File: config.mk
export PLATFORM = asap7
export DESIGN_NAME = regfile
export DESIGN_NICKNAME = d
export VERILOG_FILES = /design/src/rtl/regfile.sv
export SDC_FILE = /design/constraint.sdc
export NUM_CORES = 2
export LEC_CHECK = 0
export ABC_AREA = 1
export BUFFER_PORTS_ARGS = -buffer_cell BUFx2_ASAP7_75t_R
export CORE_ASPECT_RATIO = 1.25
export CORE_MARGIN = 1
export CORE_UTILIZATION = 58
export CORNER = BC
export CTS_BUF_LIST = BUFx4_ASAP7_75t_R BUFx8_ASAP7_75t_R
export CTS_CLUSTER_DIAMETER = 50
export DETAILED_ROUTE_END_ITERATION = 7
export PLACE_DENSITY = 0.81
export SLEW_MARGIN = 10
export SYNTH_ARGS = -nofsm -noshare
export SYNTH_HDL_FRONTEND = slang
export SYNTH_SLANG_ARGS = --single-unit
File: constraint.sdc
# times in ps, capacitances in fF
create_clock -name clk -period 240 [get_ports clk]
set_clock_uncertainty 5 [all_clocks]
set_input_delay 0 -clock clk [delete_from_list [all_inputs] [get_ports clk]]
set_output_delay 0 -clock clk [all_outputs]
set_load 1 [all_outputs]
File: src/rtl/regfile.sv
// Register file: DEPTH words of WIDTH bits, one synchronous write port, two
// combinational read ports, optional hardwired-zero word and write-to-read bypass.
module regfile #(
  parameter  int WIDTH    = 32,
  parameter  int DEPTH    = 32,
  parameter  int ZERO_EN  = 1,
  parameter  int ZERO_IDX = DEPTH - 1,
  parameter  int BYPASS   = 0,
  localparam int ADDR_W   = $clog2(DEPTH)
) (
  input  logic              clk,
  input  logic              rst,
  input  logic              wrEn,
  input  logic [ADDR_W-1:0] wrAddr,
  input  logic [WIDTH-1:0]  wrData,
  input  logic [ADDR_W-1:0] rdAddrA,
  input  logic [ADDR_W-1:0] rdAddrB,
  output logic [WIDTH-1:0]  rdDataA,
  output logic [WIDTH-1:0]  rdDataB
);

  localparam logic [ADDR_W:0]   DEPTH_L = (ADDR_W + 1)'(DEPTH);
  localparam logic [ADDR_W-1:0] ZIDX    = ADDR_W'(ZERO_IDX);

  function automatic logic in_range(input logic [ADDR_W-1:0] a);
    return {1'b0, a} < DEPTH_L;
  endfunction

  function automatic logic is_zero(input logic [ADDR_W-1:0] a);
    return (ZERO_EN != 0) && (a == ZIDX);
  endfunction

  logic [WIDTH-1:0] word [DEPTH];
  logic             wr_legal;
  logic             byp_a;
  logic             byp_b;

  assign wr_legal = wrEn && in_range(wrAddr) && !is_zero(wrAddr);

  // Bypass is held off during reset so outputs stay 0 while rst is low.
  assign byp_a = (BYPASS != 0) && rst && wr_legal && (rdAddrA == wrAddr);
  assign byp_b = (BYPASS != 0) && rst && wr_legal && (rdAddrB == wrAddr);

  for (genvar i = 0; i < DEPTH; i++) begin : g_word
    if ((ZERO_EN != 0) && (i == ZERO_IDX)) begin : g_zero
      assign word[i] = '0;
    end else begin : g_reg
      logic [WIDTH-1:0] q;
      logic             en;

      assign en = wr_legal && (wrAddr == ADDR_W'(i));

      always_ff @(posedge clk or negedge rst) begin
        if (!rst) begin
          q <= '0;
        end else if (en) begin
          q <= wrData;
        end
      end

      assign word[i] = q;
    end
  end

  // Out-of-range and zero-register checks come first so an illegal address
  // never selects wrData or an undefined array element.
  always_comb begin
    rdDataA = word[rdAddrA];
    if (!in_range(rdAddrA) || is_zero(rdAddrA)) begin
      rdDataA = '0;
    end else if (byp_a) begin
      rdDataA = wrData;
    end
  end

  always_comb begin
    rdDataB = word[rdAddrB];
    if (!in_range(rdAddrB) || is_zero(rdAddrB)) begin
      rdDataB = '0;
    end else if (byp_b) begin
      rdDataB = wrData;
    end
  end

endmodule

Yosys cells after proc, flatten, opt, wreduce, memory -nomap -nowiden --
Cells that the tools add are included.
Word-level totals: register bits after elaboration 992, output and inout port bits 64, input port bits 50, logic and storage cells 110
Operators by class: mux-type cells 8, eq/ne operators 33, bitwise operators 2, $lt $le $gt $ge 2, reduce and logical (&&, ||, !) cells 34
Operators with widths (number):
- $bmux W32 S5 | 2
- $mux W32 | 6
- $eq A5 B5 Y1 const B | 18
- $eq A5 B4 Y1 const B | 8
- $logic_and A1 B1 Y1 | 32
- $eq A5 B3 Y1 const B | 4
- $ge A6 B6 Y1 const B | 2
- $not A5 Y6 | 2
- $eq A5 B2 Y1 const B | 2
- $eq A5 B1 Y1 const B | 1
- $logic_not A5 Y1 | 1
- $logic_not A1 Y1 | 1

Longest topological paths before layout --
word-level depth 5, depth in mapped cells 10, mapped depth without buffers 7

Worst setup path before layout --
Ideal clock, no wire load.
path type input port to flip-flop, from in wrAddr[4], to reg g_word[17].g_reg.q[23], path slack 86.0 ps, arrival time 134.3 ps, setup time 14.7 ps, required time 220.3 ps, cell stages on the path 9, buffers on the path 3, cell sequence AND2x4 > BUFx6f > INVx2 > NOR2x2 > BUFx12f > NAND2x2 > BUFx2 > NAND2x1 > OA21x2
On the way: longest elaborated chain between the ends 4, elaborated cells between the ends (all ways) 5, those cells by class eq/ne (2); reduce/logical (3)
Ends and longest elaborated chain:
- start: declaration | line 14 | input logic [ADDR_W-1:0] wrAddr,
- $eq A5 B5 Y1 | line 30 | return (ZERO_EN != 0) && (a == ZIDX);
- $logic_not A1 Y1 | line 38 | assign wr_legal = wrEn && in_range(wrAddr) && !is_zero(wrAddr);
- $logic_and A1 B1 Y1 | line 38
- $logic_and A1 B1 Y1 * | line 51 | assign en = wr_legal && (wrAddr == ADDR_W'(i));
- end signal: assignment | line 57 | q <= wrData;
- end: declaration | line 48 | logic [WIDTH-1:0] q;
Every way passes the cells marked *; elsewhere a longest branch is shown, timed or not. A chain may end at the register's enable or synchronous reset.

Worst setup path after layout --
from in rdAddrA[0], to out rdDataA[24]
On the way: longest elaborated chain between the ends 5, elaborated cells between the ends (all ways) 6, those cells by class eq/ne (1); mux (4); bitwise (1)
Ends and longest elaborated chain:
- start: declaration | line 16 | input logic [ADDR_W-1:0] rdAddrA,
- $not A5 Y6 (implied by the code) | line 68 | rdDataA = word[rdAddrA];
- $bmux W32 S5 | line 68
- $mux W32 (implied by the code) (2 in a row) | line 68
- $mux W32 * | line 69 | if (!in_range(rdAddrA) || is_zero(rdAddrA)) begin
- end: declaration | line 18 | output logic [WIDTH-1:0] rdDataA,
Every way passes the cells marked *; elsewhere a longest branch is shown, timed or not. The select of a mux whose other input is x is not followed.

==> results.yml <==
power_and_ir_drop:
  p_leak_nw: 600
  combPwrFrac: 0.356
  clock_power_share: 0.281
  p_int_mw: 12.5
  power_density_nw_per_um2: 16900
  swShare: 0.372
  total_power_mw: 19.9
  p_sw_mw: 7.39
  seqPwrFrac: 0.363
  peakVddDrop_uv: 6720
final_layout:
  drive_gt1_frac: 0.190
  syn_to_final_growth_pct: 12.6
  instances_no_fill: 10300
  layout_common_cells: "NAND2x1, AOI21x1, NOR2x1"
  top_regs: "g_word.g_reg.q (992)"
  n_fill_cell: 8933
  final_common_cell: "NAND2x1"
  regArea_um2: 376
  nets: 9825
  fin_util: 0.656
  multiInputGateArea_um2: 576
  antenna_cells: 0
  regMostFlops: "g_word.g_reg.q"
  largest_reg_flops: 992
floorplanning:
  core_area_um2: 1790
  ios: 114
  start_util: 0.583
  fp.dieH_um: 49.4
  design.die.area_um2: 1970
  fp.dieW_um: 39.9
  rows: 175
synth:
  synth_top_area_cell: "DFFASRHQNx1"
  yosysUniqueCellTypes: 22
  yosys_warnings: 1
  netlist_area_um2: 1040
  synthTopCellsByArea: "DFFASRHQNx1, NAND2x1, AOI21x1"
  avgSynthCellArea_um2: 0.124
  ys_seq_area_frac: 0.360
  ys_ff_latch: 992
  synthDominantCellAreaShare: 0.360
  synthCells: 8437
timing:
  rsz0062_at_grt: "true"
  post-route-min-period_ps: 254
  hold_viol: 0
  layout_setup_ws_ps: -14.4
  setup_viol: 8
  slew_headroom: 0.295
  max_slew.worst_pin.slew_ps: 226
  fmax_mhz: 3930
  holdWs_ps: 11.4
  slew_violations: 0
  finalCritPeriodShare: 1.06
  fin_setup_tns_ps: -55.5
worst_setup_path:
  crit_slowest_cell: "NAND2x1"
  cp.arrival_ps: 249
  path_delay_family: "buffers and inverters"
  critical_path_class: "primary input to primary output"
  crit_path_start_kind: "primary input"
  critPathMaxStageDelay_ps: 33
  endpoint_kind: "primary output"
  required_ps: 235
  cp_cell_sequence: "BUFx8 > BUFx3 > BUFx6f > NAND2x1 > AOI21x1 > OAI21x1 > AOI21x1 > OAI21x1 > NAND2x1 > BUFx3"
  cp_max_fo: 46
  rrSetupSlack_ps: 106
  crit_buf_inv: 4
detailed_routing:
  drc_errors: 0
  dr_wl_m3_um: 14900
  vias: 82200
  drt-initial-drc-count: 1935
  routed_wl_um: 29200
  route.layer.m2.wl_um: 7760
  viasPerCell: 7.97
  antenna_left: 0
  m4WireLength_um: 5580
  wl_per_cell_um: 2.84
  firstDrtPassIters: 4
place:
  port_buffers: 113
  dp_cells: 9718
  gp_congestion: 0.618
  dp_hpwl_um: 19100
clock_network:
  cts-root-buf: "BUFx8"
  cts_buffer_depth: 3
  numCtsBuffers: 112
  cts_tree: "built"
  clock_sinks: 992
  clk_pin_slew_worst_paths_ps: 12
  htree_num_levels: 3
  clock_latency_ps: 81
global_route:
  grt_pass1_vias: 73000
  grt_pass1_wl_um: 43100
  track_usage: 0.175
  grt_max_degree: 93
  overflow: 0
flow_run:
  cap_violations: 0
status:
  status: "finished, violations left"
  failed_checks: "negative setup slack"
min_path:
  hold_path_class: "primary input to flip-flop"
==> worst min-delay path: stages <==
cell	delay (ps)
BUFx2	11
BUFx2	12
BUFx2	12
BUFx2	12
BUFx2	12
BUFx2	15
BUFx2	18
OA21x2	17
==> power groups by stage <==
stage	Clock, mW	Sequential, mW	Combinational [mW]
after floorplan	0	7.14	5.64
after global placement	0	7.20	6.48
after detailed placement	0	7.22	6.56
after CTS	5.54	7.16	6.90
after global routing	5.74	7.25	7.33
final	5.58	7.20	7.08
==> kinds of logic after synthesis <==
family / Yosys count / share of synthesized area
buffers and inverters: 1564 / 0.0885
other: 1 / 0.0000419
flip-flops: 992 / 0.360
AO/OA/AOI/OAI: 2976 / 0.306
AND/OR/NAND/NOR: 2904 / 0.245
==> metal layers <==
| metal | global-route usage | part of all wire | vias up |
|---|---|---|---|
| M4 | 0.0489 | 0.19 | 751 |
| M2 | 0.390 | 0.27 | 44900 |
| M6 | 0 | 0.00055 | 4 |
| M5 | 0.0405 | 0.035 | 16 |
| M7 | 0.000196 | 0.00014 | - |
| M1 | - | - | 28500 |
| M3 | 0.375 | 0.51 | 8010 |
==> stage by stage <==
stage | cell area, um^2 | setup WS [ps]
after floorplan | 1090 | 86.0
after global placement | 1110 | 19.1
after detailed placement | 1110 | 14.4
after CTS | 1170 | -8.72
after global routing | 1170 | -13.1
final | 1170 | -14.4
==> synth_stat cells (all sizes together) <==
cell / number
OAI21: 768
DFFASRHQN: 992
AND2: 140
INV: 883
NAND2: 1723
AND3: 8
BUF: 681
TIEHI: 1
AO21: 836
AOI21: 1152
OA21: 220
NOR2: 1033
==> final cells by class <==
class | instances | share of cell area
clock buffers | 182 | 0.0252
clock inverters | 24 | 0.00151
inverters | 883 | 0.0379
multi-input cells | 5880 | 0.490
flip-flops and latches | 992 | 0.320
well taps | 438 | 0.0109
tie cells | 992 | 0.0369
repair buffers | 914 | 0.0772
==> final timing paths <==
path	from	endpoint	cells past startpoint
worst max-delay path	rdAddrA[0]	rdDataA[24]	10
worst min-delay path	wrData[29]	g_word[28].g_reg.q[29]$_DFFE_PN0P_	8
worst max register to register	g_word[17].g_reg.q[7]$_DFFE_PN0P_	g_word[17].g_reg.q[7]$_DFFE_PN0P_	5
worst min register to register	g_word[21].g_reg.q[28]$_DFFE_PN0P_	g_word[21].g_reg.q[28]$_DFFE_PN0P_	2
max in group asynchronous	rst	g_word[12].g_reg.q[12]$_DFFE_PN0P_	7
min in group asynchronous	rst	g_word[16].g_reg.q[12]$_DFFE_PN0P_	6
==> repair_timing <==
item	4_1_cts	5_1_grt
gates cloned	0	1
gates resized for setup	236	176
pin swaps	193	174
hold buffers	296	0
endpoints found under the hold margin	1949	0
setup buffers	58	26
endpoints found under the setup margin	58	63
(Power assumes the default switching activity.)
